## config.mk

```make
export PLATFORM = ihp-sg13g2
export DESIGN_NAME = voice_scheduler_flat
export DESIGN_NICKNAME = d
export VERILOG_FILES = /design/src/rtl/voice_scheduler_if.sv /design/src/rtl/voice_scheduler.sv /design/src/flat_wrapper.sv
export SDC_FILE = /design/constraint.sdc
export NUM_CORES = 1
export LEC_CHECK = 0
export BUFFER_PORTS_ARGS = -buffer_cell sg13g2_buf_1
export CORE_MARGIN = 18
export CORE_UTILIZATION = 59
export DETAILED_ROUTE_END_ITERATION = 10
export PLACE_DENSITY = 0.83
export SLEW_MARGIN = 25
export SYNTH_ARGS = -nofsm -noshare
export SYNTH_HDL_FRONTEND = slang
export SYNTH_SLANG_ARGS = --single-unit
```

## constraint.sdc

```tcl
create_clock -name clk -period 8.6 [get_ports clk]
set_clock_uncertainty 0.05 [all_clocks]
set_input_delay 1.29 -clock clk [delete_from_list [all_inputs] [get_ports clk]]
set_output_delay 1.29 -clock clk [all_outputs]
set_load 0.03 [all_outputs]
```

## src/rtl/voice_scheduler_if.sv

```systemverilog
// Configuration and voice-output bundle between the CPU bridge, the scheduler and the waveform datapath.
interface voice_scheduler_if #(
  parameter int unsigned NVOICES = 4,
  parameter int unsigned ACCW    = 16,
  parameter int unsigned WAVEW   = 4
);
  localparam int unsigned IDXW = (NVOICES > 1) ? $clog2(NVOICES) : 1;

  // frame trigger and config port
  logic             sample_clock;
  logic             cfg_we;
  logic [IDXW-1:0]  cfg_voice;
  logic [ACCW-1:0]  cfg_incr;
  logic [WAVEW-1:0] cfg_wave;
  logic             cfg_gate;
  logic             ovr_clr;

  // per-voice output stream and status
  logic             voice_valid;
  logic [IDXW-1:0]  voice_idx;
  logic [ACCW-1:0]  voice_phase;
  logic [WAVEW-1:0] voice_wave;
  logic             frame_done;
  logic             busy;
  logic             overrun;

  modport master (
    output sample_clock, cfg_we, cfg_voice, cfg_incr, cfg_wave, cfg_gate, ovr_clr,
    input  voice_valid, voice_idx, voice_phase, voice_wave, frame_done, busy, overrun
  );

  modport slave (
    input  sample_clock, cfg_we, cfg_voice, cfg_incr, cfg_wave, cfg_gate, ovr_clr,
    output voice_valid, voice_idx, voice_phase, voice_wave, frame_done, busy, overrun
  );
endinterface

```

## src/rtl/voice_scheduler.sv

```systemverilog
// Time-multiplexed phase-accumulator sequencer: one shared adder walks every voice once per sample frame.
module voice_scheduler #(
  parameter int unsigned NVOICES = 4,
  parameter int unsigned ACCW    = 16,
  parameter int unsigned WAVEW   = 4
) (
  input logic             clk,
  input logic             rst,
  voice_scheduler_if.slave bus
);
  localparam int unsigned IDXW = (NVOICES > 1) ? $clog2(NVOICES) : 1;
  localparam logic [IDXW-1:0] LAST_IDX = IDXW'(NVOICES - 1);

  typedef enum logic {
    IDLE = 1'b0,
    RUN  = 1'b1
  } state_t;

  state_t state, state_nxt;
  logic [IDXW-1:0] cnt, cnt_nxt;
  logic            sc_q;

  logic [ACCW-1:0]    phase_mem [NVOICES];
  logic [ACCW-1:0]    incr_mem  [NVOICES];
  logic [WAVEW-1:0]   wave_mem  [NVOICES];
  logic [NVOICES-1:0] gate_mem;

  logic            start_c;
  logic            process_c;
  logic            last_c;
  logic            overrun_set_c;
  logic [ACCW-1:0] phase_nxt_c;

  // Rising-edge detect; sc_q resets high so a level already high at release is not an edge
  always_ff @(posedge clk or posedge rst) begin
    if (rst) sc_q <= 1'b1;
    else     sc_q <= bus.sample_clock;
  end

  assign start_c = bus.sample_clock & ~sc_q;

  // State and voice counter registers
  always_ff @(posedge clk or posedge rst) begin
    if (rst) begin
      state <= IDLE;
      cnt   <= '0;
    end else begin
      state <= state_nxt;
      cnt   <= cnt_nxt;
    end
  end

  // Next-state: a start in IDLE launches a frame, a start in RUN is dropped and flagged
  always_comb begin
    state_nxt     = state;
    cnt_nxt       = cnt;
    process_c     = 1'b0;
    last_c        = 1'b0;
    overrun_set_c = 1'b0;
    case (state)
      IDLE: begin
        if (start_c) begin
          state_nxt = RUN;
          cnt_nxt   = '0;
        end
      end
      RUN: begin
        process_c     = 1'b1;
        last_c        = (cnt == LAST_IDX);
        overrun_set_c = start_c;
        cnt_nxt       = cnt + IDXW'(1);
        if (last_c) begin
          state_nxt = IDLE;
          cnt_nxt   = '0;
        end
      end
      default: begin
        state_nxt = IDLE;
        cnt_nxt   = '0;
      end
    endcase
  end

  // Shared accumulator adder; gated-off voices collapse to zero when visited
  always_comb begin
    phase_nxt_c = '0;
    if (gate_mem[cnt]) phase_nxt_c = phase_mem[cnt] + incr_mem[cnt];
  end

  // Phase store, written only for the voice being processed
  always_ff @(posedge clk or posedge rst) begin
    if (rst) begin
      for (int i = 0; i < int'(NVOICES); i++) phase_mem[i] <= '0;
    end else if (process_c) begin
      phase_mem[cnt] <= phase_nxt_c;
    end
  end

  // Config store; a same-cycle write to the active voice lands after the old values were read
  always_ff @(posedge clk or posedge rst) begin
    if (rst) begin
      for (int i = 0; i < int'(NVOICES); i++) begin
        incr_mem[i] <= '0;
        wave_mem[i] <= '0;
      end
      gate_mem <= '0;
    end else if (bus.cfg_we) begin
      incr_mem[bus.cfg_voice] <= bus.cfg_incr;
      wave_mem[bus.cfg_voice] <= bus.cfg_wave;
      gate_mem[bus.cfg_voice] <= bus.cfg_gate;
    end
  end

  // Registered voice stream presented one cycle after processing
  always_ff @(posedge clk or posedge rst) begin
    if (rst) begin
      bus.voice_valid <= 1'b0;
      bus.voice_idx   <= '0;
      bus.voice_phase <= '0;
      bus.voice_wave  <= '0;
      bus.frame_done  <= 1'b0;
    end else begin
      bus.voice_valid <= process_c;
      bus.frame_done  <= last_c;
      if (process_c) begin
        bus.voice_idx   <= cnt;
        bus.voice_phase <= phase_nxt_c;
        bus.voice_wave  <= wave_mem[cnt];
      end else begin
        bus.voice_idx   <= '0;
        bus.voice_phase <= '0;
        bus.voice_wave  <= '0;
      end
    end
  end

  // Status flags; a new overrun beats a simultaneous clear
  always_ff @(posedge clk or posedge rst) begin
    if (rst) begin
      bus.busy    <= 1'b0;
      bus.overrun <= 1'b0;
    end else begin
      bus.busy <= (state_nxt == RUN);
      if (overrun_set_c)    bus.overrun <= 1'b1;
      else if (bus.ovr_clr) bus.overrun <= 1'b0;
    end
  end
endmodule

```

## src/flat_wrapper.sv

```systemverilog
// flat-port wrapper written by rule: the top's interface ports become plain ports
module voice_scheduler_flat 
#(
  parameter int unsigned NVOICES = 4,
  parameter int unsigned ACCW    = 16,
  parameter int unsigned WAVEW   = 4
)
  (clk, rst, bus_sample_clock, bus_cfg_we, bus_cfg_voice, bus_cfg_incr, bus_cfg_wave, bus_cfg_gate, bus_ovr_clr, bus_voice_valid, bus_voice_idx, bus_voice_phase, bus_voice_wave, bus_frame_done, bus_busy, bus_overrun);
  voice_scheduler_if #(.NVOICES(NVOICES), .ACCW(ACCW), .WAVEW(WAVEW)) bus_i ();
  input logic clk;
  input logic rst;
  input wire logic [$bits(bus_i.sample_clock)-1:0] bus_sample_clock;
  input wire logic [$bits(bus_i.cfg_we)-1:0] bus_cfg_we;
  input wire logic [$bits(bus_i.cfg_voice)-1:0] bus_cfg_voice;
  input wire logic [$bits(bus_i.cfg_incr)-1:0] bus_cfg_incr;
  input wire logic [$bits(bus_i.cfg_wave)-1:0] bus_cfg_wave;
  input wire logic [$bits(bus_i.cfg_gate)-1:0] bus_cfg_gate;
  input wire logic [$bits(bus_i.ovr_clr)-1:0] bus_ovr_clr;
  output wire logic [$bits(bus_i.voice_valid)-1:0] bus_voice_valid;
  output wire logic [$bits(bus_i.voice_idx)-1:0] bus_voice_idx;
  output wire logic [$bits(bus_i.voice_phase)-1:0] bus_voice_phase;
  output wire logic [$bits(bus_i.voice_wave)-1:0] bus_voice_wave;
  output wire logic [$bits(bus_i.frame_done)-1:0] bus_frame_done;
  output wire logic [$bits(bus_i.busy)-1:0] bus_busy;
  output wire logic [$bits(bus_i.overrun)-1:0] bus_overrun;
  assign bus_i.sample_clock = bus_sample_clock;
  assign bus_i.cfg_we = bus_cfg_we;
  assign bus_i.cfg_voice = bus_cfg_voice;
  assign bus_i.cfg_incr = bus_cfg_incr;
  assign bus_i.cfg_wave = bus_cfg_wave;
  assign bus_i.cfg_gate = bus_cfg_gate;
  assign bus_i.ovr_clr = bus_ovr_clr;
  assign bus_voice_valid = bus_i.voice_valid;
  assign bus_voice_idx = bus_i.voice_idx;
  assign bus_voice_phase = bus_i.voice_phase;
  assign bus_voice_wave = bus_i.voice_wave;
  assign bus_frame_done = bus_i.frame_done;
  assign bus_busy = bus_i.busy;
  assign bus_overrun = bus_i.overrun;
  voice_scheduler #(.NVOICES(NVOICES), .ACCW(ACCW), .WAVEW(WAVEW)) u_core (.clk(clk), .rst(rst), .bus(bus_i));
endmodule
```

==> reports/results.tsv, run 1 <==
metric	value	unit
status	finished with violations	
failing checks	max-fanout violations	
Routed WL	26.0	mm
Slew Viols, Final	0	
Startpoint Class	register	
CTS Hold Bufs	0	
Final Cycle Share	35.1	%
FF-to-FF End	u_core.phase_mem[63]	
min-delay worst type	register to register	
max-fanout violation count	1	
Seq cells post-synth	177	
ANT nets after route	0	
CP Cell Sequence	buf_1 -> buf_1 -> mux4_1 -> or2_1 -> a221oi_1 -> o21ai_1 -> a221oi_1 -> o21ai_1 -> buf_1 -> a21o_1 -> nand3_1	
Multi-input gate area	5710	um2
core area	24600	um2
CP most frequent cell	buf_1	
Die ar.	38100	um2
Initial Utilization	60.7	%
Post-DP Area	15400	um2
# rows	41	
# fillers	1013	
CTS Buf Count	49	
Hold Crit Depth	2	
CP peak stage delay	0.40	ns
CP Max Fanout	8	
postcts setup bufs	0	
I/O Buffers	53	
GRT Residual Overflow	0	
CTS tree	done	
CTS Buffer Depth	3	
routed vias/inst	7.06	
Area Overhead vs Synth	13.4	%
syn_nets	677	
post-route core utilization	68.8	%
peak supply drop	1.84	mV
Crit Path Class	register to register	
Initial DRC Count	393	
max cap viols	0	
post-route setup TNS	0	ns
clock-pin slew on the worst setup and hold paths	0.03	ns
chip width	195	um
post-cts sizing count	0	
CP endpoint kind	register	
placed cells	732	
Hold Startpoint	u_core.phase_mem[14]	
crit path DAT	3.22	ns
Worst Path Required	8.80	ns
num tapcells	0	
ANT cells	0	
All-Layer GR Usage	9.29	%
initial antenna violation count	0	
Die Y	195	um
TritonRoute pass-1 iters	5	
Synth Area per Inst	23.0	um2
H-tree depth	5	
clock sinks	177	
number of global-route vias before repair	5874	
design area	16900	um2
Slew HR	70.2	%
delay-heaviest family, CP	compound AO/OA/AOI/OAI gates	
worst path bufs/invs	3	
PD cells	200	nW/um2
post-DP HPWL	18.8	mm
final setup fails	0	
Hold Crit Endpoint	u_core.phase_mem[14]	
Clock Latency Late Sink	0.38	ns
FF+latch area	8670	um2
Reg-to-Reg Start	u_core.cnt[0]	
share of cells above drive strength 1	6.66	%
synth unique cells	30	
Final Critical Period	3.02	ns
Mapped Cells	649	
Final Hold Vio Count	0	
final cell count without fillers	796	
Syn. warnings	1	
synthesized area	14900	um2
R2R setup slack	5.58	ns
slowest CP cell	a221oi_1	
Ports	54	
clock root buffer	buf_8	
largest net degree at the start of global routing	17	
most frequent cells in the layout	177 x dfrbpq_1, 122 x buf_1, 89 x mux2_1	
Peak Freq	331	MHz
RSZ-0062 raised after global routing	false	
# DRC	0	
reg2reg path depth	11	
most common cell after layout, fill and taps aside	dfrbpq_1	
vias	5618	
WL per Instance	32.6	um
post-synthesis sequential area ratio	58.0	%
Nets	811	
Synth Flop Type	dfrbpq_1	
Slew @ Worst Pin	0.748	ns
leakage power	621	nW
Routability Congestion	0.509	
first-pass GRT wire length	41.4	mm
-- flip-flops by register name, indices dropped and copies added (netlist names), 2 cells and up --
signal,flops
u_core.bus.voice_idx,2
u_core.bus.voice_phase,16
u_core.bus.voice_wave,4
u_core.cnt,2
u_core.gate_mem,4
u_core.incr_mem,64
u_core.phase_mem,64
u_core.wave_mem,16
-- cell type report --
class                      instances  share of cell area [%]
timing repair buffer             122                    5.23
clock inverter                    15                   0.482
sequential                       177                    51.2
clock buffer                      49                    8.88
inverter                          16                   0.514
multi-input combinational        417                    33.7
-- synth_stat cells, types with 4 or more instances --
cell      count  area, um2
a21o_1        8        102
a21oi_1       8       72.6
a221oi_1      6       87.1
and2_1       15        136
buf_1        24        174
buf_2         5       45.4
buf_4         5       72.6
dfrbpq_1    177       8670
inv_1        16       87.1
mux2_1       89       1610
mux4_1       37       1410
nand2_1      82        595
nand2b_1      6       54.4
nand3_1      15        136
nor2_1       33        240
nor3_1        6       54.4
o21ai_1      68        617
or2_1         4       36.3
xnor2_1      18        261
xor2_1        9        131
-- metal layers --
metal	vias up	part of all wire, %	GRT usage [%]	wire length (um)
Metal1	2759	-	-	-
Metal2	2688	53	23.8	13800
Metal3	171	44	14.3	11300
Metal4	0	3.2	0.173	841
Metal5	-	0	0	0
-- where the power goes --
part           internal (mW)  switching (mW)
clock network          0.557           0.268
registers               1.42          0.0761
logic                  0.452           0.607
-- metrics by stage --
stage	power (mW)	setup WS [ns]	hold WS, ns
after floorplan	2.34	4.05	0.212
after global placement	2.49	5.75	0.220
after detailed placement	2.54	5.65	0.227
after CTS	3.37	5.62	0.235
after global routing	3.53	5.38	0.247
final	3.38	5.58	0.231
-- worst max-delay path by stage --
stage	start	slack [ns]	end	cells past startpoint
final	u_core.cnt[0]	5.58	u_core.phase_mem[63]	11
after global routing	u_core.cnt[0]	5.38	u_core.phase_mem[47]	11
after CTS	u_core.cnt[0]	5.62	u_core.phase_mem[63]	11
after detailed placement	u_core.cnt[0]	5.65	u_core.phase_mem[63]	11
after global placement	u_core.cnt[0]	5.75	u_core.phase_mem[15]	11
after floorplan	rst	4.05	u_core.bus.frame_done	1
-- worst min-delay path, stage by stage, from the launching register on --
cell and delay (ns):
dfrbpq_1 0.18, nand2_1 0.04, o21ai_1 0.04
-- cell families after synthesis --
kind of cell / share of synthesized area, %
compound gates: 6.02
xor+xnor: 2.62
buf+inv: 3.76
flops: 58.0
mux: 20.4
simple gates: 9.18
Note: power is estimated with default switching activity, not from simulation.
==> run 2: changes to the inputs <==
--- a/config.mk
+++ b/config.mk
@@ -5,6 +5,7 @@
 export SDC_FILE = /design/constraint.sdc
 export NUM_CORES = 1
 export LEC_CHECK = 0
+export ABC_AREA = 1
 export BUFFER_PORTS_ARGS = -buffer_cell sg13g2_buf_1
 export CORE_MARGIN = 18
 export CORE_UTILIZATION = 59
==> constraint.sdc (replaced) <==
create_clock -name clk -period 3.1 [get_ports clk]
set_clock_uncertainty 0.05 [all_clocks]
set_input_delay 0.465 -clock clk [delete_from_list [all_inputs] [get_ports clk]]
set_output_delay 0.465 -clock clk [all_outputs]
set_load 0.03 [all_outputs]
==> run 2 against run 1 <==
Against the previous run:
- the flow still finishes with violations (max-fanout violations)
- die area shrank 2.0%
- combinational power grew 97%
- fmax grew 10%
- worst setup slack lost 5.2 ns
- core utilization is essentially flat
- routed wire length grew 2.2%
- clock power grew to 2.7 times the previous value
==> reports/results.tsv, run 2 <==
metric	value	unit
XOR/XNOR Fraction of Synth Area	0.398	%
final setup margin	0.363	ns
Nets	1035	
ANT cells	0	
Slew @ Worst Pin	0.345	ns
first-pass GRT wire length	42.6	mm
peak supply drop	6.03	mV
Routed WL	26.5	mm
H-tree depth	5	
Hold Startpoint	bus_sample_clock	
CP endpoint kind	register	
post-cts sizing count	0	
crit path DAT	2.94	ns
Area contributors post-synth	dfrbpq_1 59%, nand2_1 9.9%, o21ai_1 8.8%	
Ports	54	
Startpoint Class	register	
# rows	41	
Synth Area per Inst	16.7	um2
Die Y	193	um
Reg-to-Reg Start	u_core.cnt[0]	
syn_nets	903	
Final Hold Vio Count	0	
post-DP HPWL	19.2	mm
All-Layer GR Usage	9.82	%
Post-DP Area	15100	um2
Synth Flop Type	dfrbpq_1	
Die ar.	37300	um2
min-delay worst type	primary input to register	
failing checks	max-fanout violations	
chip width	193	um
ANT nets after route	0	
most common cell after layout, fill and taps aside	nand2_1	
Initial DRC Count	510	
Peak Freq	365	MHz
FF-to-FF End	u_core.phase_mem[31]	
# DRC	0	
status	finished with violations	
num tapcells	0	
Clock Latency Late Sink	0.37	ns
CP Max Fanout	8	
core area	24300	um2
most frequent cells in the layout	199 x nand2_1, 177 x dfrbpq_1, 142 x buf_1	
Hold Crit Endpoint	u_core.sc_q	
mux contribution to synthesized area	0	%
clock root buffer	buf_8	
R2R setup slack	0.36	ns
Final Cycle Share	88.3	%
Slew HR	86.2	%
CTS Buffer Depth	3	
Final Critical Period	2.74	ns
Synth top area share	59.5	%
Hold Crit Depth	2	
TritonRoute pass-1 iters	5	
max cap viols	0	
cell taking the most area after synthesis	dfrbpq_1	
postcts setup bufs	0	
Compound-Gate Fraction of Synth Area	15.5	%
reg2reg path depth	24	
I/O Buffers	53	
number of global-route vias before repair	6521	
synthesized area	14600	um2
CTS Buf Count	49	
Simple-Gate Fraction of Synth Area	18.9	%
count leader, synth	nand2_1	
PD cells	507	nW/um2
Routability Congestion	0.494	
hold_ws	0.184	ns
most common library cells after synthesis	199 x nand2_1, 177 x dfrbpq_1, 141 x o21ai_1	
Crit Path Class	register to register	
routed vias/inst	6.48	
Syn. warnings	1	
WL per Instance	26.0	um
Initial Utilization	60.1	%
Mapped Cells	875	
design area	16700	um2
clock-pin slew on the worst setup and hold paths	0.03	ns
DP Worst Slack	0.469	ns
vias	6611	
GRT Residual Overflow	0	
Worst Path Required	3.30	ns
max-fanout violation count	1	
Area Overhead vs Synth	14.4	%
initial antenna violation count	0	
post-synthesis sequential area ratio	59.5	%
clock sinks	177	
CTS tree	done	
final setup fails	0	
Slew Viols, Final	0	
largest family of logic cells by synthesized area	simple AND/OR/NAND/NOR gates	
Seq cells post-synth	177	
leakage power	588	nW
post-route setup TNS	0	ns
CTS Hold Bufs	0	
largest net degree at the start of global routing	17	
share of cells above drive strength 1	7.45	%
synth unique cells	27	
Largest regs	u_core.incr_mem x64, u_core.phase_mem x64	
RSZ-0062 raised after global routing	false	
run 2: worst max path at each step:
stage          depth (start not counted)  slack [ns]     startpoint                    end
3_3_place_gp                          24        0.58  u_core.cnt[0]   u_core.phase_mem[63]
2_1_floorplan                          1        0.85            rst  u_core.bus.frame_done
3_5_place_dp                          24        0.47  u_core.cnt[0]   u_core.phase_mem[63]
6_report                              24        0.36  u_core.cnt[0]   u_core.phase_mem[31]
4_1_cts                               24        0.41  u_core.cnt[0]   u_core.phase_mem[31]
5_1_grt                               22         0.1  u_core.cnt[0]   u_core.phase_mem[63]
run 2: cells by family after synthesis:
| family | after synthesis |
|---|---|
| and+or+nand+nor | 346 |
| DFF | 177 |
| xor gates and xnor gates | 4 |
| buffers and inverters | 115 |
| AOI/OAI and AO/OA | 233 |
run 2: report_power, final:
group	internal [mW]	total [mW]	switching [mW]
combinational	0.666	2.09	1.42
clock	1.54	2.27	0.729
sequential	3.89	4.08	0.199
total	6.10	8.45	2.35
run 2: cell type report:
| class | instances | area (um2) |
|---|---|---|
| multi-input combinational | 583 | 5070 |
| clock inverter | 15 | 81.6 |
| fill | 1135 | 7580 |
| clock buffer | 49 | 1500 |
| sequential | 177 | 8670 |
| inverter | 52 | 296 |
| timing repair buffer | 144 | 1050 |
run 2: critical path, stage by stage (launching register included):
cell and delay (ns):
dfrbpq_1 0.27, buf_2 0.19, inv_4 0.05, nor2_2 0.17, buf_1 0.23, a22oi_1 0.11
nand3_1 0.08, xor2_1 0.17, nand2_2 0.08, nand2_2 0.06, nand2_2 0.05, nand2_2 0.05
nand2_2 0.07, nand2_2 0.04, nand3_1 0.09, nand2_1 0.06, nand3_1 0.09, nand2_1 0.08
nand3_1 0.09, nand2_2 0.06, nand2_1 0.05, nand2_1 0.05, nand3_1 0.19, nand4_1 0.11
nand2_1 0.06
run 2: through the flow:
stage | cells | utilization, % | power [mW]
finish | 1020 | 68.7 | 8.45
global placement | 956 | 62.2 | 6.07
global route | 1020 | 68.7 | 8.85
floorplan | 875 | - | 5.64
CTS | 1020 | 68.7 | 8.45
detailed placement | 956 | 62.2 | 6.15
run 2: layer usage:
layer / global-route usage, % / wire length, um / vias to the layer above
Metal1: - / - / 3345
Metal4: 0.216 / 1250 / 0
Metal2: 24.8 / 13700 / 3050
Metal3: 15.3 / 11600 / 216
Metal5: 0 / 0 / -
